File: config.mk
export PLATFORM = ihp-sg13g2
export DESIGN_NAME = div2_engine
export DESIGN_NICKNAME = d
export VERILOG_FILES = /design/src/rtl/div2_pkg.sv /design/src/rtl/div2_engine_seq_div24.sv /design/src/rtl/div2_engine.sv
export SDC_FILE = /design/constraint.sdc
export NUM_CORES = 1
export LEC_CHECK = 0
export BUFFER_PORTS_ARGS = -buffer_cell sg13g2_buf_2
export CORE_ASPECT_RATIO = 2
export CORE_MARGIN = 24
export CORE_UTILIZATION = 35
export DETAILED_ROUTE_END_ITERATION = 12
export REMOVE_ABC_BUFFERS = 1
export SLEW_MARGIN = 40
export SYNTH_ARGS = -nofsm -noshare
export SYNTH_HDL_FRONTEND = slang
export SYNTH_SLANG_ARGS = --single-unit
export TNS_END_PERCENT = 10
File: constraint.sdc
create_clock -name Clk -period 1.1 [get_ports Clk]
set_input_delay 0.22 -clock Clk [delete_from_list [all_inputs] [get_ports Clk]]
set_output_delay 0.22 -clock Clk [all_outputs]
set_load 0.02 [all_outputs]
File: src/rtl/div2_pkg.sv
// Shared definitions for the program-2 divide engine: FSM states,
// sequencing constants and the default data-memory map.
package div2_pkg;

  // Sequencing lengths of each phase of a run
  localparam int DIV_ITERS    = 24;
  localparam int LOAD_CYCLES  = 4;
  localparam int STORE_CYCLES = 3;

  // Default data-memory map
  localparam int DEF_ADDR_W           = 8;
  localparam int DEF_DIVIDEND_HI_ADDR = 0;
  localparam int DEF_DIVIDEND_LO_ADDR = 1;
  localparam int DEF_DIVISOR_ADDR     = 2;
  localparam int DEF_RESULT_ADDR      = 4;

  // Result reported for a zero divisor
  localparam logic [23:0] SAT_RESULT = 24'hFFFFFF;

  typedef enum logic [2:0] {
    IDLE,
    LOAD,
    DIV,
    STORE,
    DONE
  } div2_state_e;

endpackage

File: src/rtl/div2_engine_seq_div24.sv
// Restoring divider: 24-bit numerator by 8-bit divisor, one quotient bit
// per clock, MSB first. The quotient shifts into the numerator register as
// the numerator bits shift out, so a single 24-bit register holds both.
module seq_div24
  import div2_pkg::*;
(
  input  logic        clk,
  input  logic        reset,
  input  logic        start,
  input  logic [23:0] numerator,
  input  logic [7:0]  divisor,
  output logic        busy,
  output logic        done,
  output logic [23:0] quotient
);

  logic [23:0] num_q;
  logic [7:0]  rem_q;
  logic [7:0]  div_q;
  logic [4:0]  iter_q;

  logic [8:0]  rem_shift;
  logic        q_bit;
  logic [7:0]  rem_next;

  // One restoring step: shift in the next numerator bit, subtract if it fits
  always_comb begin
    rem_shift = {rem_q, num_q[23]};
    q_bit     = (rem_shift >= {1'b0, div_q});
    rem_next  = q_bit ? 8'(rem_shift - {1'b0, div_q}) : rem_shift[7:0];
  end

  // Operand capture on start, then DIV_ITERS iterations with a done pulse on the last
  always_ff @(posedge clk) begin
    if (reset) begin
      num_q  <= '0;
      rem_q  <= '0;
      div_q  <= '0;
      iter_q <= '0;
      busy   <= 1'b0;
      done   <= 1'b0;
    end else begin
      done <= 1'b0;
      if (start) begin
        num_q  <= numerator;
        rem_q  <= '0;
        div_q  <= divisor;
        iter_q <= '0;
        busy   <= 1'b1;
      end else if (busy) begin
        num_q  <= {num_q[22:0], q_bit};
        rem_q  <= rem_next;
        iter_q <= iter_q + 5'd1;
        if (iter_q == 5'(DIV_ITERS - 1)) begin
          busy <= 1'b0;
          done <= 1'b1;
        end
      end
    end
  end

  assign quotient = num_q;

endmodule

File: src/rtl/div2_engine.sv
// Program-2 divide engine: on a Start high->low it reads the dividend and
// divisor from data memory, divides (dividend << 8) by the divisor and writes
// the 24-bit quotient back, then raises Ack until Start goes high again.
// All memory-side outputs are registered; the launch edge is E0 and Ack rises
// exactly 32 edges later.
module div2_engine
  import div2_pkg::*;
#(
  parameter int ADDR_W           = DEF_ADDR_W,
  parameter int DIVIDEND_HI_ADDR = DEF_DIVIDEND_HI_ADDR,
  parameter int DIVIDEND_LO_ADDR = DEF_DIVIDEND_LO_ADDR,
  parameter int DIVISOR_ADDR     = DEF_DIVISOR_ADDR,
  parameter int RESULT_ADDR      = DEF_RESULT_ADDR
) (
  input  logic              Clk,
  input  logic              Reset,
  input  logic              Start,
  output logic              Ack,
  output logic [ADDR_W-1:0] MemAddr,
  input  logic [7:0]        MemRdData,
  output logic              MemWrEn,
  output logic [7:0]        MemWrData
);

  localparam logic [ADDR_W-1:0] HI_A   = ADDR_W'(DIVIDEND_HI_ADDR);
  localparam logic [ADDR_W-1:0] LO_A   = ADDR_W'(DIVIDEND_LO_ADDR);
  localparam logic [ADDR_W-1:0] DVS_A  = ADDR_W'(DIVISOR_ADDR);
  localparam logic [ADDR_W-1:0] RES0_A = ADDR_W'(RESULT_ADDR);
  localparam logic [ADDR_W-1:0] RES1_A = ADDR_W'(RESULT_ADDR + 1);
  localparam logic [ADDR_W-1:0] RES2_A = ADDR_W'(RESULT_ADDR + 2);

  div2_state_e state_q, state_d;

  logic [1:0]        load_cnt_q, load_cnt_d;
  logic [1:0]        store_cnt_q, store_cnt_d;
  logic              start_prev_q;
  logic [7:0]        dividend_hi_q, dividend_hi_d;
  logic [7:0]        dividend_lo_q, dividend_lo_d;
  logic [7:0]        divisor_q, divisor_d;
  logic [ADDR_W-1:0] addr_d;
  logic              wr_en_d;
  logic [7:0]        wr_data_d;
  logic              ack_d;

  logic              div_start;
  logic              div_busy;
  logic              div_done;
  logic [23:0]       numerator;
  logic [23:0]       quotient;
  logic [23:0]       result;

  assign numerator = {dividend_hi_q, dividend_lo_q, 8'h00};
  assign result    = (divisor_q == 8'd0) ? SAT_RESULT : quotient;

  seq_div24 u_div (
    .clk       (Clk),
    .reset     (Reset),
    .start     (div_start),
    .numerator (numerator),
    .divisor   (MemRdData),
    .busy      (div_busy),
    .done      (div_done),
    .quotient  (quotient)
  );

  // Next-state and next registered-output decode for the run sequence
  always_comb begin
    state_d       = state_q;
    load_cnt_d    = load_cnt_q;
    store_cnt_d   = store_cnt_q;
    dividend_hi_d = dividend_hi_q;
    dividend_lo_d = dividend_lo_q;
    divisor_d     = divisor_q;
    addr_d        = '0;
    wr_en_d       = 1'b0;
    wr_data_d     = 8'h00;
    ack_d         = 1'b0;
    div_start     = 1'b0;

    case (state_q)
      IDLE: begin
        if (!Start && start_prev_q) begin
          state_d    = LOAD;
          load_cnt_d = 2'd0;
          addr_d     = HI_A;
        end
      end

      LOAD: begin
        if (load_cnt_q == 2'd0) begin
          addr_d     = LO_A;
          load_cnt_d = 2'd1;
        end else if (load_cnt_q == 2'd1) begin
          addr_d        = DVS_A;
          dividend_hi_d = MemRdData;
          load_cnt_d    = 2'd2;
        end else if (load_cnt_q == 2'd2) begin
          dividend_lo_d = MemRdData;
          load_cnt_d    = 2'd3;
        end else if (load_cnt_q == 2'(LOAD_CYCLES - 1)) begin
          divisor_d = MemRdData;
          div_start = 1'b1;
          state_d   = DIV;
        end
      end

      DIV: begin
        if (div_done && !div_busy) begin
          state_d     = STORE;
          store_cnt_d = 2'd0;
          addr_d      = RES0_A;
          wr_en_d     = 1'b1;
          wr_data_d   = result[23:16];
        end
      end

      STORE: begin
        if (store_cnt_q == 2'd0) begin
          addr_d      = RES1_A;
          wr_en_d     = 1'b1;
          wr_data_d   = result[15:8];
          store_cnt_d = 2'd1;
        end else if (store_cnt_q == 2'd1) begin
          addr_d      = RES2_A;
          wr_en_d     = 1'b1;
          wr_data_d   = result[7:0];
          store_cnt_d = 2'd2;
        end else if (store_cnt_q == 2'(STORE_CYCLES - 1)) begin
          state_d = DONE;
          ack_d   = 1'b1;
        end
      end

      DONE: begin
        if (Start) begin
          state_d = IDLE;
        end else begin
          ack_d = 1'b1;
        end
      end

      default: begin
        state_d = IDLE;
      end
    endcase
  end

  // State register; reset abandons any run in progress
  always_ff @(posedge Clk) begin
    if (Reset) begin
      state_q <= IDLE;
    end else begin
      state_q <= state_d;
    end
  end

  // Counters, captured operands, Start history and the registered memory/handshake outputs
  always_ff @(posedge Clk) begin
    if (Reset) begin
      load_cnt_q    <= '0;
      store_cnt_q   <= '0;
      start_prev_q  <= 1'b0;
      dividend_hi_q <= '0;
      dividend_lo_q <= '0;
      divisor_q     <= '0;
      MemAddr       <= '0;
      MemWrEn       <= 1'b0;
      MemWrData     <= '0;
      Ack           <= 1'b0;
    end else begin
      load_cnt_q    <= load_cnt_d;
      store_cnt_q   <= store_cnt_d;
      start_prev_q  <= Start;
      dividend_hi_q <= dividend_hi_d;
      dividend_lo_q <= dividend_lo_d;
      divisor_q     <= divisor_d;
      MemAddr       <= addr_d;
      MemWrEn       <= wr_en_d;
      MemWrData     <= wr_data_d;
      Ack           <= ack_d;
    end
  end

endmodule

File: ihp-sg13g2_excerpts/config.mk
# Excerpt of ihp-sg13g2/config.mk
# The design's config.mk overrides what is set with ?=.
export DONT_USE_CELLS += \
sg13g2_lgcp_1 \
sg13g2_sighold \
sg13g2_slgcp_1 \
sg13g2_dfrbp_2
export IO_PLACER_V ?= Metal2
export IO_PLACER_H ?= Metal3
export MIN_ROUTING_LAYER    ?= Metal2
export MAX_ROUTING_LAYER    ?= Metal5
File: ihp-sg13g2_excerpts/tech.lef
# Excerpt of ihp-sg13g2/lef/sg13g2_tech.lef
LAYER Metal2
  TYPE ROUTING ;
  DIRECTION VERTICAL ;
  PITCH 0.48 ;
  WIDTH 0.20 ;
END Metal2
LAYER Metal3
  TYPE ROUTING ;
  DIRECTION HORIZONTAL ;
  PITCH 0.42 ;
  WIDTH 0.20 ;
END Metal3
LAYER Metal4
  TYPE ROUTING ;
  DIRECTION VERTICAL ;
  PITCH 0.48 ;
  WIDTH 0.20 ;
END Metal4
LAYER Metal5
  TYPE ROUTING ;
  DIRECTION HORIZONTAL ;
  PITCH 0.42 ;
  WIDTH 0.20 ;
END Metal5
# Excerpt of ihp-sg13g2/lef/sg13g2_stdcell.lef
SITE CoreSite
  CLASS CORE ;
  SIZE 0.48 BY 3.78 ;
END CoreSite
File: ihp-sg13g2_excerpts/setRC.tcl
# Excerpt of ihp-sg13g2/setRC.tcl
# kohm/um and pF/um, for estimates until the routed wires are extracted.
set_layer_rc -layer Metal2 -resistance 2.53519E-03 -capacitance 1.69121E-04
set_layer_rc -layer Metal3 -resistance 1.54329E-03 -capacitance 1.82832E-04
set_layer_rc -layer Metal4 -resistance 6.31424E-04 -capacitance 1.66454E-04
set_layer_rc -layer Metal5 -resistance 6.84051E-04 -capacitance 8.57431E-05
set_wire_rc -signal -resistance 2.07259E-03 -capacitance 1.73072E-04
set_wire_rc -clock -resistance 2.48603E-03 -capacitance 1.44812E-04
File: ihp-sg13g2_excerpts/cells.lib
/* Parts of the Liberty data used for synthesis and timing (excerpt, values as in the source).
   Cells: for some kinds of gate, the type with the most total area after synthesis of the first
   run. It also covers part of the worst setup path after synthesis of the first run. Delay tables
   are given for some arcs of that path, cut to the rows and columns near its slews and loads. Where
   several tables fit an arc's edges, the slowest sets its delay; tables that set no delay on this
   path are left out. Everything else is left out. */
/* ihp-sg13g2/lib/sg13g2_stdcell_typ_1p20V_25C.lib */
library (sg13g2_stdcell_typ_1p20V_25C) {
  delay_model : table_lookup;
  capacitive_load_unit (1,pf);
  leakage_power_unit : "1pW";
  time_unit : "1ns";
  voltage_unit : "1V";
  nom_temperature : 25;
  nom_voltage : 1.2;
  operating_conditions (sg13g2_stdcell_typ_1p20V_25C) {
    process : 1;
    temperature : 25;
    voltage : 1.2;
  }
  lu_table_template (TIMING_DELAY_7x7ds1) {
    variable_1 : input_net_transition;
    variable_2 : total_output_net_capacitance;
  }
  cell (sg13g2_a21oi_1) {
    area : 9.072;
    pin (Y) {
      direction : "output";
      function : "!((A1*A2)+B1)";
      timing () {
        related_pin : "A2";
        timing_sense : negative_unate;
        timing_type : combinational;
        cell_fall (TIMING_DELAY_7x7ds1) {
          index_1 ("0.0186, 0.0966");
          index_2 ("0.001, 0.0234");
          values ( \
            "0.0437264, 0.138243", \
            "0.0725252, 0.175583" \
          );
        }
      }
    }
    pin (A1) {
      direction : "input";
      capacitance : 0.00301392;
    }
    pin (A2) {
      direction : "input";
      capacitance : 0.00304949;
    }
    pin (B1) {
      direction : "input";
      capacitance : 0.00287829;
    }
  }
  cell (sg13g2_dfrbpq_1) {
    area : 48.9888;
    cell_leakage_power : 510.516;
    pin (Q) {
      direction : "output";
      function : "IQ";
      timing () {
        related_pin : "CLK";
        timing_sense : non_unate;
        timing_type : rising_edge;
        cell_rise (TIMING_DELAY_7x7ds1) {
          index_1 ("0.0186, 0.0966, 0.174");
          index_2 ("0.001, 0.0234, 0.039");
          values ( \
            "0.156312, 0.221556, 0.264872", \
            "0.193883, 0.259702, 0.303134", \
            "0.219552, 0.28525, 0.328671" \
          );
        }
      }
    }
    pin (CLK) {
      direction : "input";
      capacitance : 0.00276968;
    }
    pin (D) {
      direction : "input";
      capacitance : 0.00141962;
    }
    pin (RESET_B) {
      direction : "input";
      capacitance : 0.00508666;
    }
    ff (IQ,IQN) {
      clear : "RESET_B'";
      clocked_on : "CLK";
      next_state : "D";
    }
  }
  cell (sg13g2_inv_4) {
    area : 10.8864;
    pin (Y) {
      direction : "output";
      function : "!(A)";
      timing () {
        related_pin : "A";
        timing_sense : negative_unate;
        timing_type : combinational;
        cell_fall (TIMING_DELAY_7x7ds1) {
          index_1 ("0.0186, 0.0966");
          index_2 ("0.001, 0.0936, 0.156");
          values ( \
            "0.0162646, 0.0721143, 0.106943", \
            "0.0319803, 0.117677, 0.155566" \
          );
        }
      }
    }
    pin (A) {
      direction : "input";
      capacitance : 0.0112211;
    }
  }
  cell (sg13g2_mux2_1) {
    area : 18.144;
    cell_leakage_power : 246.339;
    pin (X) {
      direction : "output";
      function : "(!S*A0)+(S*A1)";
    }
    pin (A0) {
      direction : "input";
      capacitance : 0.00278055;
    }
    pin (A1) {
      direction : "input";
      capacitance : 0.00288461;
    }
    pin (S) {
      direction : "input";
      capacitance : 0.00505031;
    }
  }
  cell (sg13g2_nor2_1) {
    area : 7.2576;
    cell_leakage_power : 82.9235;
    pin (Y) {
      direction : "output";
      function : "!(A+B)";
    }
    pin (A) {
      direction : "input";
      capacitance : 0.00304068;
    }
    pin (B) {
      direction : "input";
      capacitance : 0.00291906;
    }
  }
  cell (sg13g2_nor4_2) {
    area : 21.7728;
    pin (Y) {
      direction : "output";
      function : "!(A+B+C+D)";
      timing () {
        related_pin : "C";
        timing_sense : negative_unate;
        timing_type : combinational;
        cell_rise (TIMING_DELAY_7x7ds1) {
          index_1 ("0.0186, 0.0966");
          index_2 ("0.001, 0.0468");
          values ( \
            "0.0914896, 0.366506", \
            "0.115165, 0.392629" \
          );
        }
      }
    }
    pin (A) {
      direction : "input";
      capacitance : 0.00575888;
    }
    pin (B) {
      direction : "input";
      capacitance : 0.00571716;
    }
    pin (C) {
      direction : "input";
      capacitance : 0.00567206;
    }
    pin (D) {
      direction : "input";
      capacitance : 0.00553397;
    }
  }
  cell (sg13g2_o21ai_1) {
    area : 9.072;
    pin (Y) {
      direction : "output";
      function : "!((A1+A2)*B1)";
      timing () {
        related_pin : "A2";
        timing_sense : negative_unate;
        timing_type : combinational;
        cell_rise (TIMING_DELAY_7x7ds1) {
          index_1 ("0.0186, 0.0966");
          index_2 ("0.001, 0.0234");
          values ( \
            "0.0584838, 0.216364", \
            "0.0878974, 0.251992" \
          );
        }
      }
    }
    pin (A1) {
      direction : "input";
      capacitance : 0.00337155;
    }
    pin (A2) {
      direction : "input";
      capacitance : 0.0033406;
    }
    pin (B1) {
      direction : "input";
      capacitance : 0.00320963;
    }
  }
  cell (sg13g2_or4_1) {
    area : 14.5152;
    pin (X) {
      direction : "output";
      function : "(A+B+C+D)";
      timing () {
        related_pin : "A";
        timing_sense : positive_unate;
        timing_type : combinational;
        cell_fall (TIMING_DELAY_7x7ds1) {
          index_1 ("0.0186, 0.0966");
          index_2 ("0.001, 0.0234, 0.039");
          values ( \
            "0.186325, 0.273292, 0.314355", \
            "0.21251, 0.299456, 0.341238" \
          );
        }
      }
    }
    pin (A) {
      direction : "input";
      capacitance : 0.00258785;
    }
    pin (B) {
      direction : "input";
      capacitance : 0.00249715;
    }
    pin (C) {
      direction : "input";
      capacitance : 0.00246439;
    }
    pin (D) {
      direction : "input";
      capacitance : 0.00238229;
    }
  }
  cell (sg13g2_xnor2_1) {
    area : 14.5152;
    pin (Y) {
      direction : "output";
      function : "!(A^B)";
      timing () {
        related_pin : "B";
        timing_sense : positive_unate;
        timing_type : combinational;
        when : "A";
        cell_rise (TIMING_DELAY_7x7ds1) {
          index_1 ("0.0186, 0.0966, 0.174, 0.3294");
          index_2 ("0.001, 0.0234");
          values ( \
            "0.0680719, 0.134896", \
            "0.100331, 0.168662", \
            "0.121679, 0.190904", \
            "0.151833, 0.223555" \
          );
        }
      }
    }
    pin (A) {
      direction : "input";
      capacitance : 0.00562179;
    }
    pin (B) {
      direction : "input";
      capacitance : 0.00508831;
    }
  }
}
After elaboration in Yosys (flattened, before gate mapping):

Index checks and enable logic that the tools add are counted.

* flip-flop bits (word level): 97
* latch bits: 0
* memory bits (writable): 0
* bits in read-only memories: 0
* input port bits: 11
* logic and storage cells: 118
* memories kept: 0

* add/subtract/negate cells: 2
* multipliers: 0
* divide/modulo/power cells: 0
* $lt $le $gt $ge: 1
* equal/unequal tests: 22
* shift operators: 0
* multiplexer cells: 52
* bitwise logic cells: 4
* reductions and logical operators: 19

Operator list (number)
* two-way mux 24 bit: 3
* two-way mux 3 bit: 13
* two-way mux 8 bit: 4
* != test 2 bit, second input constant: 10
* two-way mux 2 bit: 9
* two-way mux 1 bit: 16
* one-hot mux 8 bit (2 select lines): 1
* one-hot mux 3 bit (5 select lines): 1
* AND reduction 10 bit: 1
* greater-or-equal comparator 9 x 8 -> 1 bit: 1
* one-hot mux 3 bit (3 select lines): 1
* AND reduction 3 bit: 3
* zero test 8 bit: 1
* one-hot mux 2 bit (2 select lines): 2
* subtractor 8 bit: 1
* == test 2 bit, second input constant: 3
* == test 3 x 2 -> 1 bit, second input constant: 2
* nonzero test 2 bit: 3
* adder 5 x 1 -> 5 bit, second input constant: 1
* == test 5 bit, second input constant: 1
* AND reduction 5 bit: 1
* == test 2 x 1 -> 1 bit, second input constant: 2
* zero test 2 bit: 2
* != test 4 bit, second input constant: 1
* other kinds (11): 17

Longest topological paths before layout:

Gate-level depths: netlist of the first run.

* depth in word-level cells: 7
* depth in mapped cells: 9
* mapped depth without buffers: 7

Cells and area by module:

From an unflattened synthesis of the first run, not the netlist that was laid out.

* cells, all modules: 582
* area total of the unflattened synthesis: 8939.2 um2

Modules (own cells, without submodules)
* seq_div24: times used 1, cells an instance 342, area an instance 5011.3 um2, sequential area each 2302.5 um2
* div2_engine: times used 1, cells an instance 240, area an instance 3927.9 um2, sequential area each 2204.5 um2

Worst setup path after synthesis of the first run:

No wires, ideal clock.

* kind: register to register
* start point: reg, netlist name divisor_q[1]
* end point: reg u_div.rem_q[5]
* arrival: 1082 ps
* data required time: 971 ps
* slack: -110 ps
* stages on the path, launching flop included: 8
* period minus slack after synthesis: 1210 ps
* cell sequence: dfrbpq_1 > inv_4 > o21ai_1 > a221oi_1 > or4_1 > nor4_2 > xnor2_1 > a21oi_1

RTL lines
* end signal: assignment: RTL line div2_engine_seq_div24.sv:52 `rem_q <= rem_next;`
* end: declaration: RTL line div2_engine_seq_div24.sv:18 `logic [7:0] rem_q;`

Use of the excerpt's cells after synthesis of the first run:

Instances and area
* dfrbpq_1: number 84, area of all instances 4115.1 um2
* mux2_1: number 31, area of all instances 562.5 um2
* nor2_1: number 70, area of all instances 508.0 um2
* a21oi_1: number 48, area of all instances 435.5 um2
* o21ai_1: number 35, area of all instances 317.5 um2
* xnor2_1: number 12, area of all instances 174.2 um2
* nor4_2: number 2, area of all instances 43.5 um2
* or4_1: number 1, area of all instances 14.5 um2
* inv_4: number 1, area of all instances 10.9 um2
* types not in the excerpt (28): number 212, area of all instances 1926.7 um2
* all cells: number 496, area of all instances 8108.4 um2

Cell delays on the worst setup path before layout of the first run:

No wires, ideal clock.

* kind: register to register
* launch clock arrival: 0.0000 ns

Arcs
* dfrbpq_1: timing arc CLK->Q, edge in and out rise->rise, slew at the input 0.0000 ns, load 0.0203 pF, cell delay 0.2036 ns
* inv_4: timing arc A->Y, edge in and out rise->fall, slew at the input 0.0914 ns, load 0.0149 pF, cell delay 0.0435 ns
* o21ai_1: timing arc A2->Y, edge in and out fall->rise, slew at the input 0.0297 ns, load 0.0174 pF, cell delay 0.1788 ns
* a221oi_1: timing arc A2->Y, edge in and out rise->fall, slew at the input 0.2054 ns, load 0.0026 pF, cell delay 0.1276 ns
* or4_1: timing arc A->X, edge in and out fall->fall, slew at the input 0.0858 ns, load 0.0056 pF, cell delay 0.2269 ns
* nor4_2: timing arc C->Y, edge in and out fall->rise, slew at the input 0.0506 ns, load 0.0051 pF, cell delay 0.1260 ns
* xnor2_1: timing arc B->Y, edge in and out rise->rise, slew at the input 0.1101 ns, load 0.0031 pF, cell delay 0.1105 ns
* a21oi_1: timing arc A2->Y, edge in and out rise->fall, slew at the input 0.0707 ns, load 0.0014 pF, cell delay 0.0649 ns

* arrival: 1.0817 ns
* data required time: 0.9713 ns
* slack: -0.1104 ns

==> metrics.cfg, run 1 <==
[synthesis]
syn_area_um2=8110
post_synth.cell_area_avg_um2=16.3
synth_cell_type_count=37
yosysSeqAreaShare_pct=50.8
synth_seq_cells=84
synth_cells=496
ys_warn_count=1
yosys_most_used_dff=dfrbpq_1

[drt]
wl_metal4_um=760
drt_first_pass_iters=4
via_per_inst=5.67
wl_metal3_um=5390
wirelength_um=15600
drt_iter0_markers=233
drc_errors=0
wire_per_inst_um=22.3
metal2_length_um=9450
vias=3966
drtAntennaViolNets=0

[pwr]
static-leakage-power_nw=822
p_int_mw=6.39
clkPwrFrac_pct=42.9
p_comb_share_pct=1.8
peakVddDrop_uv=9770
switching_share_pct=14.8
total_power_mw=7.51
switchingPower_mw=1.11
sequentialPowerShare_pct=55.3
p_per_area_nw_per_um2=718

[layout]
drive_above_1_share_pct=15.4
area_growth_pct=28.9
final_core_util_pct=45.9
seq_area_um2=4130
fillers=1365
multi_input_area_um2=3600
diodes=0
nets=701
fin_cells=700

[status]
status=finished with violations
violations=fanout limit, setup timing

[hold_path]
min_path_type=input port to flip-flop
min-delay-start=Start
hold_path_depth=2
holdPathEnd=start_prev_q

[setup_path]
path_max_fanout=3
crit_path_end_kind=flip-flop
startpoint_type=flip-flop
crit_arrival_ns=1.52
r2r_end=u_div.rem_q[5]
crit_required_ns=1.27
r2r_slack_ns=-0.25
r2r_cells=8
crit_type=flip-flop to flip-flop
reg2reg_from=divisor_q[1]

[timing]
fin_crit_ns=1.35
fmax_mhz=740
drv_fanout=1
finalSetupViolCount=9
rsz0062_at_grt=true
drv_slew=0
fin_ws_ns=-0.252
clock_skew_ns=0.0172
relSlewSlack_pct=91.3
hold_viol_final=0
fin_crit_sh_pct=123
tightest_slew_ns=0.217

[die]
row_count=56
die_area_um2=41000
dieHeight_um=263
initial_core_util_pct=35.6
ios=29
fp.dieW_um=156
taps=0
fp.coreArea_um2=22800

[global_routing]
grt_pass1_wl_um=24700
antenna_found_initial=0
grt.total_usage_pct=5.42
grt.overflow.total=0
grt_max_degree=17
first_global_vias=3813

[cts]
clockBufferDepth=2
clkTransAtPathRegs_ns=0.03
cts-buffers-inserted=17
htree_levels=4
root_buffer=buf_8
cts.sinks=84
ctsHoldBuffers=0
clk_latency_ns=0.30
cts_tree=done

[placement]
placedCellCount=662
dp_hpwl_um=12200
place_congestion=0.490
io_buffers=23

[flow_run]
drv_cap=0

-- cells in the mapped netlist, types with 2 or more instances --
master | n | share of area (%)
or2_1 | 3 | 0.34
nor3_2 | 3 | 0.60
nor4_1 | 6 | 0.81
nand2b_1 | 10 | 1.1
a21oi_1 | 48 | 5.4
and2_1 | 15 | 1.7
xnor2_1 | 12 | 2.1
a21o_1 | 2 | 0.31
xor2_1 | 4 | 0.72
or3_1 | 2 | 0.31
nor3_1 | 21 | 2.3
buf_2 | 11 | 1.2
nor2_1 | 70 | 6.3
nand2_1 | 49 | 4.4
nor2b_1 | 17 | 1.9
buf_8 | 3 | 0.87
nand3_1 | 4 | 0.45
buf_1 | 28 | 2.5
a221oi_1 | 5 | 0.90
a22oi_1 | 4 | 0.54
inv_1 | 12 | 0.81
dfrbpq_1 | 84 | 51
mux2_1 | 31 | 6.9
nand4_1 | 2 | 0.27
and3_1 | 3 | 0.47
nor4_2 | 2 | 0.54
o21ai_1 | 35 | 3.9
-- layout by cell type (no fill, tap or decap), types with 14 or more instances in the layout --
| cell type | netlist | routed |
|---|---|---|
| tiehi | 1 | 84 |
| dfrbpq_1 | 84 | 75 |
| buf_1 | 28 | 75 |
| nor2_1 | 70 | 67 |
| nand2_1 | 49 | 47 |
| a21oi_1 | 48 | 47 |
| buf_2 | 11 | 41 |
| o21ai_1 | 35 | 35 |
| mux2_1 | 31 | 31 |
| inv_1 | 12 | 24 |
| nor3_1 | 21 | 19 |
| buf_16 | 0 | 16 |
| and2_1 | 15 | 14 |
-- worst max path at each step --
stage,start,endpoint,slack (ns),cells past startpoint
after floorplan,state_q[1],u_div.rem_q[7],-0.58,6
after global placement,u_div.rem_q[2],u_div.rem_q[3],-0.18,8
after detailed placement,u_div.rem_q[2],u_div.rem_q[3],-0.23,8
after CTS,u_div.quotient[23],u_div.rem_q[3],-0.21,8
after global routing,divisor_q[1],u_div.rem_q[5],-0.31,8
final,divisor_q[1],u_div.rem_q[5],-0.25,8
-- routing by layer --
metal / vias to the layer above / track usage (%) / part of all wire (%)
Metal5: - / 0 / 0
Metal4: 0 / 0 / 4.9
Metal3: 133 / 6.44 / 35
Metal2: 1791 / 16.3 / 61
Metal1: 2042 / - / -
-- area by class of cell --
| class | count | share of cell area [%] |
|---|---|---|
| clock inverter | 12 | 0.625 |
| sequential | 84 | 39.5 |
| timing repair buffer | 131 | 11.4 |
| multi-input combinational | 354 | 34.4 |
| inverter | 13 | 0.729 |
| tie | 89 | 6.18 |
| clock buffer | 17 | 7.17 |
-- metrics by stage --
step | setup slack, ns | setup TNS (ns) | area, um^2 | hold WS (ns)
finish | -0.252 | -1.49 | 10500 | 0.0849
CTS | -0.210 | -1.21 | 10400 | 0.0466
global placement | -0.182 | -1.53 | 9450 | 0.286
global route | -0.311 | -2.36 | 10500 | 0.0430
floorplan | -0.582 | -15.60 | 8350 | 0.272
detailed placement | -0.233 | -2.39 | 9450 | 0.292
-- power groups by stage --
stage                     Sequential (mW)  Combinational, mW  Clock [mW]
after floorplan                      4.19             0.0577           0
after global placement               4.19              0.126           0
after detailed placement             4.19              0.127           0
after CTS                            4.15              0.128        3.29
after global routing                 4.15              0.154        3.41
final                                4.15              0.136        3.22
-- cells by family after synthesis --
family / count (synthesis) / share of synthesized area [%]
compound gates: 95 / 11.2
xor+xnor: 16 / 2.86
buf+inv: 56 / 5.73
flops: 84 / 50.8
mux: 31 / 6.94
other cells: 2 / 0.179
simple gates: 212 / 22.3
-- worst max-delay path, cell delays in order, from the launching register on --
cell	delay [ns]
dfrbpq_2	0.21
inv_4	0.03
o21ai_1	0.19
buf_2	0.14
a221oi_1	0.09
or4_1	0.24
nor4_2	0.13
xnor2_1	0.12
a21oi_1	0.07
-- sequential cells by signal, indices dropped and copies added, names as in the netlist, 3 cells and up --
name            flops
MemAddr             3
divisor_q           3
u_div.div_q         5
u_div.iter_q        5
u_div.quotient     24
dividend_lo_q       8
state_q             3
MemWrData           8
u_div.rem_q         8
dividend_hi_q       8
-- timing repair --
action / CTS / global route
endpoints found under the setup margin: 38 / 72
setup buffers: 8 / 1
resized for setup: 15 / 18
pin swaps: 11 / 4
(Power assumes the default switching activity.)
==> run 2, diff against run 1 <==
Settings changed: BUFFER_PORTS_ARGS -buffer_cell sg13g2_buf_2 to not set, DONT_BUFFER_PORTS set to 1.
==> metrics.cfg, run 2 (synthesis gave the netlist of run 1 again) <==
[status]
status=finished with violations
violations=hold timing, fanout limit, setup timing

[global_routing]
grt_pass1_wl_um=24000
grt_max_degree=32
first_global_vias=3696
antenna_found_initial=0
grt.overflow.total=0
grt.total_usage_pct=5.26

[setup_path]
path_depth=8
startpoint_type=flip-flop
crit_required_ns=1.27
max_stage_delay_ns=0.19
crit_path_end_kind=flip-flop
crit_arrival_ns=1.48
reg2reg_from=u_div.rem_q[0]
path_cells=nor2b_2 -> nor3_2 -> a21oi_2 -> buf_2 -> a22oi_1 -> xnor2_1 -> and4_1 -> or3_1
r2r_slack_ns=-0.21
r2r_end=u_div.rem_q[7]
r2r_cells=8
cp-startpoint=u_div.rem_q[0]
crit_type=flip-flop to flip-flop
path_max_fanout=3
cp_num_buf_inv=1
critPathSlowestCell=dfrbpq_2
crit_family=simple AND/OR/NAND/NOR gates
endpoint=u_div.rem_q[7]

[timing]
tightest_slew_ns=0.224
hold_viol_final=10
clock_skew_ns=0.0141
drv_fanout=1
relSlewSlack_pct=91.1
finalSetupViolCount=9
fin_crit_sh_pct=120
fmax_mhz=761
drv_slew=0
fin_ws_ns=-0.215
holdWs_ns=-0.00773
fin_crit_ns=1.31
rsz0062_at_grt=true

[drt]
wl_metal3_um=5630
vias=3870
drt_iter0_markers=224
drt_first_pass_iters=4
drc_errors=0
wl_metal4_um=1240
wirelength_um=15800
via_per_inst=5.70
drtAntennaViolNets=0
metal2_length_um=8930
wire_per_inst_um=23.3

[cts]
clk_latency_ns=0.30
clockBufferDepth=2
htree_levels=4
cts.sinks=84
cts_tree=done
clkTransAtPathRegs_ns=0.03
cts-buffers-inserted=17
root_buffer=buf_8

[layout]
drive_above_1_share_pct=13.8
final_cell_mix=84 x tiehi, 78 x dfrbpq_1, 66 x nor2_1, 66 x buf_1, 46 x nand2_1
largest_reg_flops=24
final_common_cell=tiehi
fin_cells=679
nets=680
area_growth_pct=27.9
fillers=1358
diodes=0

[die]
dieHeight_um=263
fp.coreArea_um2=22800
row_count=56
die_area_um2=41000
initial_core_util_pct=35.6
taps=0
ios=29
fp.dieW_um=156

[placement]
dp_slack_ns=-0.251
dp_hpwl_um=11700
io_buffers=0
placedCellCount=635
place_congestion=0.495

[pwr]
peakVddDrop_uv=10800
static-leakage-power_nw=829
p_per_area_nw_per_um2=722

[hold_path]
min_path_type=input port to flip-flop
min-delay-start=Reset

[flow_run]
drv_cap=0

-- run 2: cell count changes in the layout (fill, tap and decap cells not counted), sizes merged --
| cell | previous run | this run |
|---|---|---|
| buf | 148 | 120 |
| dlygate4sd3 | 0 | 7 |
-- run 2: worst min path at each step --
stage               slack, ns                 end  cells after the start
global placement         0.29    dividend_hi_q[0]                      2
global route            0.004    dividend_hi_q[1]                      2
detailed placement       0.29    dividend_hi_q[7]                      2
floorplan                0.27    dividend_hi_q[0]                      2
finish                 -0.008    dividend_lo_q[2]                      1
CTS                     0.002  u_div.quotient[12]                      1
-- run 2: layout make-up --
type                       instances  area [um^2]  share of cell area (%)
clock buffer                      17          749                    7.23
clock inverter                    12         65.3                   0.630
inverter                          13         76.2                   0.735
multi-input combinational        354         3630                    35.0
sequential                        84         4130                    39.8
tie                               89          646                    6.23
timing repair buffer             110         1070                    10.4
-- run 2: through the flow --
step	instance area [um^2]	setup TNS, ns	total power, mW	hold WS, ns	util (%)
3_5_place_dp	9180	-1.84	4.26	0.290	40.3
2_1_floorplan	8350	-15.60	4.25	0.272	-
5_1_grt	10400	-2.21	7.68	0.00414	45.6
3_3_place_gp	9180	-1.26	4.26	0.286	40.3
6_report	10400	-1.41	7.49	-0.00773	45.6
4_1_cts	10200	-1.25	7.54	0.00250	44.6
-- run 2: routing by layer --
layer / vias up / global-route usage (%) / share of wire (%)
Metal1: 2002 / - / -
Metal2: 1714 / 15.4 / 57
Metal3: 154 / 6.49 / 36
Metal4: 0 / 0.177 / 7.8
Metal5: - / 0 / 0
-- run 2: where the power goes --
part,total (mW),switching (mW),internal [mW]
clock,3.23,1.02,2.21
sequential,4.15,0.00543,4.15
combinational,0.112,0.0794,0.0330
-- run 2: timing repair --
item / 4_1_cts / 5_1_grt
hold buffers: 4 / 3
resized for setup: 16 / 32
setup buffers: 3 / 3
endpoints found under the setup margin: 19 / 70
pin swaps: 14 / 15
endpoints found under the hold margin: 17 / 3
